File: src/rtl/mod_exp_pkg.sv
`default_nettype none
// ============================================================================
// Module      : mod_exp_pkg
// Description : Shared defaults and state encoding for the modular
//               exponentiation controller.
// Revision    : 1.0 - initial release
// ============================================================================
package mod_exp_pkg;

    localparam int C_WIDTH     = 32;
    localparam int C_EXP_WIDTH = 32;
    localparam int C_IDX_W     = 8;

    // Controller states; explicit 3-bit encoding
    typedef enum logic [2:0] {
        S_IDLE     = 3'd0,
        S_SCAN     = 3'd1,
        S_SQR_REQ  = 3'd2,
        S_SQR_WAIT = 3'd3,
        S_MUL_REQ  = 3'd4,
        S_MUL_WAIT = 3'd5,
        S_FIN      = 3'd6
    } state_t;

endpackage : mod_exp_pkg
`default_nettype wire

File: src/rtl/mod_exp_ctrl_if.sv
`default_nettype none
// ============================================================================
// Module      : mod_exp_ctrl_if
// Description : Start/done handshake bus to the shared modular multiplier.
//               master = controller, slave = multiplier.
// Revision    : 1.0 - initial release
// ============================================================================
import mod_exp_pkg::*;

interface mod_exp_ctrl_if #(
    parameter int WIDTH = C_WIDTH
) ();
    logic             mm_start;
    logic [WIDTH-1:0] mm_a;
    logic [WIDTH-1:0] mm_b;
    logic [WIDTH-1:0] mm_n;
    logic             mm_done;
    logic [WIDTH-1:0] mm_res;

    modport master (
        output mm_start, mm_a, mm_b, mm_n,
        input  mm_done, mm_res
    );

    modport slave (
        input  mm_start, mm_a, mm_b, mm_n,
        output mm_done, mm_res
    );
endinterface : mod_exp_ctrl_if
`default_nettype wire

File: src/rtl/mod_exp_ctrl_msb_scan.sv
`default_nettype none
// ============================================================================
// Module      : msb_scan
// Description : Sequential exponent bit scanner. Holds the latched exponent
//               and a bit index that starts at the MSB and steps downward.
//               o_found = bit at current index, o_zero = index is 0.
// Revision    : 1.0 - initial release
// ============================================================================
import mod_exp_pkg::*;

module msb_scan #(
    parameter int EXP_WIDTH = C_EXP_WIDTH,
    parameter int IDX_W     = C_IDX_W
) (
    input  wire logic                 clk,
    input  wire logic                 rst,
    input  wire logic                 i_load,
    input  wire logic [EXP_WIDTH-1:0] i_exp,
    input  wire logic                 i_step,
    output logic                      o_found,
    output logic                      o_zero
);

    localparam logic [IDX_W-1:0] C_TOP = IDX_W'(EXP_WIDTH - 1);

    logic [EXP_WIDTH-1:0] r_exp;
    logic [IDX_W-1:0]     r_idx;
    logic [EXP_WIDTH-1:0] w_shifted;

    // Load exponent and reset index to MSB; step never wraps below zero
    always_ff @(posedge clk) begin
        if (rst) begin
            r_exp <= '0;
            r_idx <= '0;
        end else if (i_load) begin
            r_exp <= i_exp;
            r_idx <= C_TOP;
        end else if (i_step && (r_idx != '0)) begin
            r_idx <= r_idx - IDX_W'(1);
        end
    end

    assign w_shifted = r_exp >> r_idx;
    assign o_found   = w_shifted[0];
    assign o_zero    = (r_idx == '0);

endmodule : msb_scan
`default_nettype wire

File: src/rtl/mod_exp_ctrl.sv
`default_nettype none
// ============================================================================
// Module      : mod_exp_ctrl
// Description : Left-to-right square-and-multiply controller computing
//               base^exponent mod modulus by scheduling one operation at a
//               time on an external modular multiplier.
// Revision    : 1.0 - initial release
// ============================================================================
import mod_exp_pkg::*;

module mod_exp_ctrl #(
    parameter int WIDTH     = C_WIDTH,
    parameter int EXP_WIDTH = C_EXP_WIDTH,
    parameter int IDX_W     = C_IDX_W
) (
    input  wire logic                 clk,
    input  wire logic                 rst,
    input  wire logic                 start,
    input  wire logic [WIDTH-1:0]     base,
    input  wire logic [WIDTH-1:0]     modulus,
    input  wire logic [EXP_WIDTH-1:0] exponent,
    output logic                      busy,
    output logic                      done,
    output logic                      err,
    output logic [WIDTH-1:0]          result,
    mod_exp_ctrl_if.master            mm
);

    state_t           r_state;
    state_t           w_state_nxt;

    logic [WIDTH-1:0] r_base;
    logic [WIDTH-1:0] r_n;
    logic [WIDTH-1:0] r_acc;
    logic [WIDTH-1:0] r_result;
    logic             r_err;

    logic             w_accept;
    logic             w_scan_step;
    logic             w_acc_we;
    logic             w_result_we;
    logic [WIDTH-1:0] w_result_d;
    logic             w_found;
    logic             w_zero;
    logic             w_mul_phase;

    msb_scan #(
        .EXP_WIDTH (EXP_WIDTH),
        .IDX_W     (IDX_W)
    ) u_msb_scan (
        .clk     (clk),
        .rst     (rst),
        .i_load  (w_accept),
        .i_exp   (exponent),
        .i_step  (w_scan_step),
        .o_found (w_found),
        .o_zero  (w_zero)
    );

    // State register
    always_ff @(posedge clk) begin
        if (rst) r_state <= S_IDLE;
        else     r_state <= w_state_nxt;
    end

    // Next-state and control strobes; result is written on the edge into FIN
    // so it is already valid in the cycle done is high
    always_comb begin
        w_state_nxt = r_state;
        w_accept    = 1'b0;
        w_scan_step = 1'b0;
        w_acc_we    = 1'b0;
        w_result_we = 1'b0;
        w_result_d  = r_result;
        case (r_state)
            S_IDLE: begin
                if (start) begin
                    w_accept = 1'b1;
                    if (modulus == '0) begin
                        w_result_we = 1'b1;
                        w_result_d  = '0;
                        w_state_nxt = S_FIN;
                    end else begin
                        w_state_nxt = S_SCAN;
                    end
                end
            end
            S_SCAN: begin
                if (w_found) begin
                    w_state_nxt = S_SQR_REQ;
                end else if (!w_zero) begin
                    w_scan_step = 1'b1;
                end else begin
                    // exponent is zero: x^0 mod N is 1, except mod 1
                    w_result_we = 1'b1;
                    w_result_d  = (r_n == WIDTH'(1)) ? '0 : WIDTH'(1);
                    w_state_nxt = S_FIN;
                end
            end
            S_SQR_REQ: w_state_nxt = S_SQR_WAIT;
            S_SQR_WAIT: begin
                if (mm.mm_done) begin
                    w_acc_we = 1'b1;
                    if (w_found) begin
                        w_state_nxt = S_MUL_REQ;
                    end else if (w_zero) begin
                        w_result_we = 1'b1;
                        w_result_d  = mm.mm_res;
                        w_state_nxt = S_FIN;
                    end else begin
                        w_scan_step = 1'b1;
                        w_state_nxt = S_SQR_REQ;
                    end
                end
            end
            S_MUL_REQ: w_state_nxt = S_MUL_WAIT;
            S_MUL_WAIT: begin
                if (mm.mm_done) begin
                    w_acc_we = 1'b1;
                    if (w_zero) begin
                        w_result_we = 1'b1;
                        w_result_d  = mm.mm_res;
                        w_state_nxt = S_FIN;
                    end else begin
                        w_scan_step = 1'b1;
                        w_state_nxt = S_SQR_REQ;
                    end
                end
            end
            S_FIN:   w_state_nxt = S_IDLE;
            default: w_state_nxt = S_IDLE;
        endcase
    end

    // Operand latch and error flag, updated only on an accepted start
    always_ff @(posedge clk) begin
        if (rst) begin
            r_base <= '0;
            r_n    <= '0;
            r_err  <= 1'b0;
        end else if (w_accept) begin
            r_base <= base;
            r_n    <= modulus;
            r_err  <= (modulus == '0);
        end
    end

    // Accumulator: 1 at start, multiplier result after each operation
    always_ff @(posedge clk) begin
        if (rst)           r_acc <= '0;
        else if (w_accept) r_acc <= WIDTH'(1);
        else if (w_acc_we) r_acc <= mm.mm_res;
    end

    // Result holding register
    always_ff @(posedge clk) begin
        if (rst)              r_result <= '0;
        else if (w_result_we) r_result <= w_result_d;
    end

    // Operands derive from registers that only change on mm_done, so they
    // stay stable for the whole outstanding operation
    assign w_mul_phase = (r_state == S_MUL_REQ) || (r_state == S_MUL_WAIT);
    assign mm.mm_start = (r_state == S_SQR_REQ) || (r_state == S_MUL_REQ);
    assign mm.mm_a     = r_acc;
    assign mm.mm_b     = w_mul_phase ? r_base : r_acc;
    assign mm.mm_n     = r_n;

    assign busy   = (r_state != S_IDLE) && (r_state != S_FIN);
    assign done   = (r_state == S_FIN);
    assign err    = r_err;
    assign result = r_result;

endmodule : mod_exp_ctrl
`default_nettype wire

File: src/flat_wrapper.sv
// flat-port wrapper written by rule: the top's interface ports become plain ports
module mod_exp_ctrl_flat 
#(
    parameter int WIDTH     = C_WIDTH,
    parameter int EXP_WIDTH = C_EXP_WIDTH,
    parameter int IDX_W     = C_IDX_W
)
  (clk, rst, start, base, modulus, exponent, busy, done, err, result, mm_mm_start, mm_mm_a, mm_mm_b, mm_mm_n, mm_mm_done, mm_mm_res);
  mod_exp_ctrl_if #(.WIDTH(WIDTH)) mm_i ();
  input  wire logic clk;
  input  wire logic rst;
  input  wire logic start;
  input  wire logic [WIDTH-1:0] base;
  input  wire logic [WIDTH-1:0] modulus;
  input  wire logic [EXP_WIDTH-1:0] exponent;
  output logic busy;
  output logic done;
  output logic err;
  output logic [WIDTH-1:0] result;
  output wire logic [$bits(mm_i.mm_start)-1:0] mm_mm_start;
  output wire logic [$bits(mm_i.mm_a)-1:0] mm_mm_a;
  output wire logic [$bits(mm_i.mm_b)-1:0] mm_mm_b;
  output wire logic [$bits(mm_i.mm_n)-1:0] mm_mm_n;
  input wire logic [$bits(mm_i.mm_done)-1:0] mm_mm_done;
  input wire logic [$bits(mm_i.mm_res)-1:0] mm_mm_res;
  assign mm_mm_start = mm_i.mm_start;
  assign mm_mm_a = mm_i.mm_a;
  assign mm_mm_b = mm_i.mm_b;
  assign mm_mm_n = mm_i.mm_n;
  assign mm_i.mm_done = mm_mm_done;
  assign mm_i.mm_res = mm_mm_res;
  mod_exp_ctrl #(.WIDTH(WIDTH), .EXP_WIDTH(EXP_WIDTH), .IDX_W(IDX_W)) u_core (.clk(clk), .rst(rst), .start(start), .base(base), .modulus(modulus), .exponent(exponent), .busy(busy), .done(done), .err(err), .result(result), .mm(mm_i));
endmodule
File: config.mk
export PLATFORM = ihp-sg13g2
export DESIGN_NAME = mod_exp_ctrl_flat
export DESIGN_NICKNAME = d
export VERILOG_FILES = /design/src/rtl/mod_exp_pkg.sv /design/src/rtl/mod_exp_ctrl_if.sv /design/src/rtl/mod_exp_ctrl_msb_scan.sv /design/src/rtl/mod_exp_ctrl.sv /design/src/flat_wrapper.sv
export SDC_FILE = /design/constraint.sdc
export NUM_CORES = 1
export LEC_CHECK = 0
export CAP_MARGIN = 15
export CORE_UTILIZATION = 32
export DETAILED_ROUTE_END_ITERATION = 8
export DONT_BUFFER_PORTS = 1
export PLACE_DENSITY_LB_ADDON = 0.3
export SETUP_SLACK_MARGIN = 0.3
export SLEW_MARGIN = 20
export SYNTH_ARGS = -nofsm -noshare
export SYNTH_HDL_FRONTEND = slang
export SYNTH_SLANG_ARGS = --single-unit
File: constraint.sdc
create_clock -name clk -period 2.5 [get_ports clk]
set_input_delay 0.125 -clock clk [delete_from_list [all_inputs] [get_ports clk]]
set_output_delay 0.125 -clock clk [all_outputs]
set_load 0.005 [all_outputs]
==> results.toml, run 1 <==
[power_and_ir_drop]
finalPower_mw = 9.736
p_per_area_mw_per_mm2 = 440.6
peakVddDrop_uv = 12430
p_leak_nw = 1813

[place]
hpwl_mm = 29.79
io_buffers = 0
gp_congestion = 0.5938
dp_slack_ps = 254.8
place_area_mm2 = 0.01686
numPlacedInstances = 1106

[sta]
relSlewSlack_pct = 81.02
timing.fmax_ghz = 0.4875
hold-worst-slack_ps = -19.41
fin_crit_sh_pct = 82.05
period_needed_ps = 2051
rsz0062_at_grt = "false"
drv_fanout = 1
finClkSkew_ps = 6.136
slew_viol_final = 0
timing.final.ws_setup_ps = 448.8
fin_tns_setup_ps = 0
setup_viol = 0
max_slew.worst_pin.slew_ps = 476.0
finalHoldViolations = 2

[floorplan]
core_mm2 = 0.04872
io_pins = 264
die_width_um = 257.7
die_y_um = 257.7
tap_cells = 0
floorplan.initialDensity_pct = 32.58
die_area_mm2 = 0.06642
rows = 58

[run_status]
violations = "hold timing, fanout limit"
status = "finished, violations left"

[setup_path]
worstSetupPathType = "flip-flop to flip-flop"
path_max_fanout = 8
startpoint_type = "flip-flop"
crit_start = "u_core.u_msb_scan.r_idx[2]"
r2r_cells = 9
critPathArrivalTime_ps = 2300
required_ps = 2750
end_kind = "flip-flop"
r2r_slack_ps = 450
r2r_end = "u_core.result[24]"
crit_end = "u_core.result[24]"
r2r-start = "u_core.u_msb_scan.r_idx[2]"

[clocking]
htree_levels = 5
cts_buffer_depth = 3
clk_latency_ps = 370
path_clk_slew_ps = 30
cts-buffers-inserted = 49
cts_tree = "done"
cts_sinks = 172
cts-root-buf = "buf_8"

[layout]
final_nets = 1515
drive_above_1_share_pct = 5.097
post-route-util_pct = 45.35
antenna_cells = 0
design_area_mm2 = 0.02210
finalNonFillerCells = 1393
area_growth_syn_to_layout_pct = 39.22

[logic_synthesis]
ys_seq_area_share_pct = 53.09
synth.most_common_cell = "nand2_1"
synthCells = 939
synth-main-ff-cell = "dfrbpq_1"
synthTopCellsByCount = "nand2_1 (274), dfrbpq_1 (172), a21oi_1 (141), mux2_1 (76), and2_1 (71)"
ys_warn_count = 1
synth.area.top_cells = "dfrbpq_1 (53%), nand2_1 (13%), mux2_1 (8.7%)"
synth_cell_types = 34
syn_avg_cell_area_um2 = 16.90
synth_top_cell_by_area = "dfrbpq_1"
ys_ff_latch = 172
syn_area_mm2 = 0.01587
synth_top_area_share_pct = 53.09

[routing]
antenna_left = 0
vias = 7664
drc = 0
wl_mm = 41.54
avgRoutedWirePerCell_um = 29.82
avgViaCountPerCell = 5.502
first_iter_violations = 307
firstDrtPassIters = 5

[hold_path]
holdPathStages = 2
hold_class = "input pin to flip-flop"

[flow_run]
maxCapViolations = 0

[grt]
grt_pass1_wl_mm = 61.44
first_global_vias = 8074
grt_max_degree = 96
antenna_found_initial = 0
grt.overflow.total = 0
grt_use_total_pct = 8.102
## layout make-up
class	instances	area (µm²)
Timing Repair Buffer	297	4177
Fill cell	2886	26630
Tie cell	172	1248
Sequential cell	172	8426
Clock inverter	12	65.32
Inverter	8	45.36
Multi-Input combinational cell	683	6632
Clock buffer	49	1504
## cells in the final DEF, fill, tap and decap left out, types with 6 or more instances in the layout
master and count:
a21oi_1 141, and2_1 70, buf_1 71, buf_16 16, buf_2 6, buf_8 35
dfrbpq_1 172, dlygate4sd3_1 218, inv_1 19, mux2_1 76, mux2_2 7, nand2_1 272
nand3_1 7, nand4_1 14, nor2_1 21, nor3_1 12, nor4_1 23, or2_1 6
tiehi 172
## critical path, stage by stage (launching register included)
cell	delay, ps
dfrbpq_1	260
buf_2	190
mux2_2	210
mux4_1	200
a22oi_1	200
nand3_1	230
a21oi_2	110
buf_8	110
buf_1	200
mux2_1	210
## worst min path at each step
stage | start | to | slack, ps
6_report | rst | u_core.r_state[1] | -20
5_1_grt | mm_mm_res[0] | u_core.result[0] | 40
4_1_cts | mm_mm_res[0] | u_core.result[0] | 30
3_5_place_dp | modulus[12] | u_core.mm.mm_n[12] | 240
3_3_place_gp | base[10] | u_core.r_base[10] | 230
2_1_floorplan | mm_mm_res[31] | u_core.mm.mm_a[31] | 230
## flip-flops by register name, summed over array words and instances, names as in the netlist
name                     cells
u_core.u_msb_scan.r_exp     32
u_core.u_msb_scan.r_idx      8
u_core.err                   1
u_core.mm.mm_a              32
u_core.r_state               3
u_core.mm.mm_n              32
u_core.r_base               32
u_core.result               32
## cell families after synthesis
family	after synthesis	share of synthesized area, %
other cells	1	0.04573
simple gates	444	22.70
flops	172	53.09
buf+inv	83	5.144
mux	85	10.05
compound gates	154	8.973
## routing by layer
layer	GRT usage [%]	vias up	wire, µm
Metal5	0	-	0
Metal4	0.01955	0	624
Metal3	13.20	103	18860
Metal2	19.80	3538	22050
Metal1	-	4023	-
## power breakdown
part,switching [mW],internal (mW)
combinational,1.15,1.18
sequential,0.245,4.30
clock,0.949,1.91
## timing repair
item / in CTS / in global routing
resized for setup: 1 / 8
endpoints found under the setup margin: 24 / 62
hold endpoints to repair: 167 / 0
hold buffers: 218 / 0
setup buffers: 2 / 3
pin swaps: 1 / 3
cloned: 0 / 0
(Power assumes the default switching activity.)
==> inputs of run 2 (changes only) <==
- clock period: 2.5 -> 2.1 ns (I/O delays scaled with it)
==> results.toml, run 2 (same netlist as run 1, synthesis figures left out) <==
[run_status]
status = "finished, violations left"
violations = "fanout limit"

[layout]
post-route-util_pct = 43.80
final_nets = 1467
mostFrequentLayoutCells = "nand2_1 (273), tiehi (172), dfrbpq_1 (171), dlygate4sd3_1 (157), a21oi_1 (141)"
design_area_mm2 = 0.02134
final_common_cell = "nand2_1"
drive_above_1_share_pct = 6.691
area_growth_syn_to_layout_pct = 34.45
finalNonFillerCells = 1345
antenna_cells = 0

[sta]
finClkSkew_ps = 20.17
rsz0062_at_grt = "true"
drv_fanout = 3
finalHoldViolations = 0
period_needed_ps = 1770
timing.fmax_ghz = 0.5650
relSlewSlack_pct = 75.04
max_slew.worst_pin.slew_ps = 625.9
slew_viol_final = 0
setup_viol = 0
fin_tns_setup_ps = 0
fin_crit_sh_pct = 84.28

[floorplan]
tap_cells = 0
die_y_um = 257.7
die_area_mm2 = 0.06642
core_mm2 = 0.04872
io_pins = 264
die_width_um = 257.7
floorplan.initialDensity_pct = 32.58
rows = 58

[routing]
drc = 0
wl_mm = 41.34
first_iter_violations = 305
avgRoutedWirePerCell_um = 30.73
antenna_left = 0
vias = 7490
firstDrtPassIters = 4
avgViaCountPerCell = 5.569

[clocking]
cts_sinks = 172
cts_buffer_depth = 3
path_clk_slew_ps = 30
cts-root-buf = "buf_8"
cts-buffers-inserted = 49
clk_latency_ps = 380
cts_tree = "done"
htree_levels = 5

[grt]
grt_pass1_wl_mm = 59.14
antenna_found_initial = 0
first_global_vias = 7835
grt_use_total_pct = 7.846
grt.overflow.total = 0
grt_max_degree = 112

[setup_path]
required_ps = 2330
startpoint_type = "flip-flop"
end_kind = "flip-flop"
worstSetupPathType = "flip-flop to flip-flop"
critPathArrivalTime_ps = 2000
path_max_fanout = 8

[place]
place_area_mm2 = 0.01698
gp_congestion = 0.5956
numPlacedInstances = 1114
hpwl_mm = 29.78
io_buffers = 0

[power_and_ir_drop]
peakVddDrop_uv = 7882
finalPower_mw = 11.46
p_leak_nw = 1850
p_per_area_mw_per_mm2 = 537.1

[hold_path]
hold_class = "input pin to flip-flop"

[flow_run]
maxCapViolations = 0
## run 2: changes by cell type in the layout (fill, tap and decap cells not counted), moves of 2 or more
cell / change
buf_2: +8
buf_4: +2
buf_1: -2
dlygate4sd3_1: -61
buf_8: +4
## run 2: power by group
group	internal [mW]	switching, mW
Sequential	5.12	0.299
Clock	2.28	1.14
Combinational	1.24	1.38
## run 2: cell type report
cell class,count,area [µm²]
tie,172,1248
clock inverter,12,65.32
timing repair buffer,249,3407
inverter,8,47.17
sequential,172,8428
clock buffer,49,1504
multi-input combinational,683,6641
fill,2933,27380
## run 2: worst paths after layout
check | cells after the start | slack [ps] | end | start
max | 10 | 330 | u_core.u_msb_scan.r_idx[1] | u_core.u_msb_scan.r_idx[2]
min | 3 | 10 | u_core.r_state[2] | rst
min reg2reg | 2 | 270 | u_core.u_msb_scan.r_idx[7] | u_core.u_msb_scan.r_idx[7]
max reg2reg | 10 | 330 | u_core.u_msb_scan.r_idx[1] | u_core.u_msb_scan.r_idx[2]
## run 2: repair_timing
action	4_1_cts	5_1_grt
setup buffers	3	9
endpoints found under the setup margin	34	87
hold buffers	154	4
pin swaps	2	7
endpoints found under the hold margin	167	63
gates resized for setup	4	19
## run 2: layer usage
metal	up-vias	track usage [%]	wire [µm]
Metal2	3436	19.04	21470
Metal3	120	12.85	19030
Metal4	0	0.06517	840
Metal1	3934	-	-
Metal5	-	0	0
## run 2: per-stage QoR
| stage | hold slack [ps] | setup slack [ps] |
|---|---|---|
| floorplan | 208.7 | 451.0 |
| global placement | 212.5 | 253.7 |
| detailed placement | 214.9 | 218.6 |
| CTS | -103.7 | 308.0 |
| global route | 17.87 | 238.0 |
| finish | 12.84 | 330.1 |
## run 2: worst max-delay path, stage by stage, from the launching register on
cell and delay [ps]:
dfrbpq_2 230, buf_4 150, mux2_2 190, mux4_1 210, a22oi_1 120, buf_1 150, nand4_1 150, buf_1 110
buf_1 110, a21oi_1 120, nor4_1 70
==> inputs of run 3 (changes only) <==
- clock period: 2.1 -> 1.7 ns (I/O delays scaled with it)
==> results.toml, run 3 (same netlist as run 1, synthesis figures left out) <==
[sta]
timing.final.ws_setup_ps = 19.06
relSlewSlack_pct = 87.89
fin_tns_setup_ps = 0
setup_viol = 0
finClkSkew_ps = 8.311
finalHoldViolations = 0
hold-worst-slack_ps = 21.70
rsz0062_at_grt = "true"
slew_viol_final = 0
drv_fanout = 2
fin_crit_sh_pct = 98.88
timing.fmax_ghz = 0.5949
period_needed_ps = 1681
max_slew.worst_pin.slew_ps = 303.6

[routing]
avgViaCountPerCell = 5.604
wl_mm = 40.43
antenna_left = 0
drc = 0
wl_metal3_mm = 19.20
firstDrtPassIters = 4
metal4WireLength_um = 777
avgRoutedWirePerCell_um = 30.21
top_layer = "Metal4"
first_iter_violations = 333
metal2_length_mm = 20.45
vias = 7498

[floorplan]
floorplan.initialDensity_pct = 32.58
tap_cells = 0
die_width_um = 257.7
rows = 58
core_mm2 = 0.04872
io_pins = 264
die_area_mm2 = 0.06642
die_y_um = 257.7

[layout]
mostFrequentLayoutCells = "nand2_1 (272), tiehi (172), dfrbpq_1 (168), a21oi_1 (139), dlygate4sd3_1 (132)"
post-route-util_pct = 43.82
area_growth_syn_to_layout_pct = 34.52
drive_above_1_share_pct = 8.595
n_fill_cell = 2881
antenna_cells = 0
final_common_cell = "nand2_1"
finalNonFillerCells = 1338
design_area_mm2 = 0.02135
final_nets = 1460

[place]
io_buffers = 0
dp_slack_ps = -10.95
numPlacedInstances = 1127
place_area_mm2 = 0.01716
gp_congestion = 0.6027
hpwl_mm = 29.61

[power_and_ir_drop]
finalPower_mw = 14.26
p_leak_nw = 1858
p_per_area_mw_per_mm2 = 667.7
peakVddDrop_uv = 9610

[run_status]
violations = "fanout limit"
status = "finished, violations left"

[clocking]
path_clk_slew_ps = 30
htree_levels = 5
cts_buffer_depth = 3
cts-root-buf = "buf_8"
clk_latency_ps = 380
cts_tree = "done"
cts-buffers-inserted = 49
cts_sinks = 172

[setup_path]
required_ps = 1960
startpoint_type = "flip-flop"
end_kind = "flip-flop"
critPathArrivalTime_ps = 1940
path_max_fanout = 6
worstSetupPathType = "flip-flop to flip-flop"

[flow_run]
maxCapViolations = 0

[grt]
grt_max_degree = 112
grt_use_total_pct = 7.834
grt.overflow.total = 0
antenna_found_initial = 1
grt_pass1_wl_mm = 59.21
first_global_vias = 7932

[hold_path]
hold_class = "input pin to flip-flop"
==> run 3: cell count changes in the layout (fill, tap and decap cells not counted), sizes merged <==
cell / previous run / this run
dlygate4sd3: 157 / 132
buf: 141 / 159
==> run 3: report_power, final <==
part | internal (mW) | switching [mW]
Clock | 2.81 | 1.38
Combinational | 1.63 | 1.74
Sequential | 6.32 | 0.359
==> run 3: worst paths after layout <==
path | from | end | slack [ps] | cells past startpoint
min | mm_mm_done | u_core.r_state[0] | 20 | 4
max reg2reg | u_core.u_msb_scan.r_idx[2] | u_core.result[31] | 20 | 10
max | u_core.u_msb_scan.r_idx[2] | u_core.result[31] | 20 | 10
min reg2reg | u_core.u_msb_scan.r_idx[7] | u_core.u_msb_scan.r_idx[7] | 280 | 2
==> run 3: layout make-up <==
| cell class | count | area, µm² | area share, % |
|---|---|---|---|
| Clock buffer | 49 | 1504 | 7.045 |
| Clock inverter | 12 | 65.32 | 0.3059 |
| Inverter | 8 | 50.80 | 0.2379 |
| Multi-Input combinational cell | 683 | 6650 | 31.14 |
| Sequential cell | 172 | 8433 | 39.50 |
| Tie cell | 172 | 1248 | 5.846 |
| Timing Repair Buffer | 242 | 3400 | 15.92 |
==> run 3: layer usage <==
layer,global-route usage [%],vias up
Metal4,0,0
Metal3,13.37,108
Metal2,18.40,3478
Metal5,0,-
Metal1,-,3912
==> run 3: worst max-delay path, stage by stage, from the launching register on <==
cell and delay, ps:
dfrbpq_2 230, buf_8 100, mux2_1 150, nand4_1 50
nand4_1 140, o21ai_1 180, nand3_1 180, a21oi_2 140
buf_8 130, buf_8 80, mux2_2 160
==> run 3: repair_timing <==
item | 4_1_cts | 5_1_grt
endpoints found under the setup margin | 126 | 161
setup buffers | 8 | 9
endpoints found under the hold margin | 169 | 105
hold buffers | 125 | 8
gates resized for setup | 24 | 30
pin swaps | 3 | 4
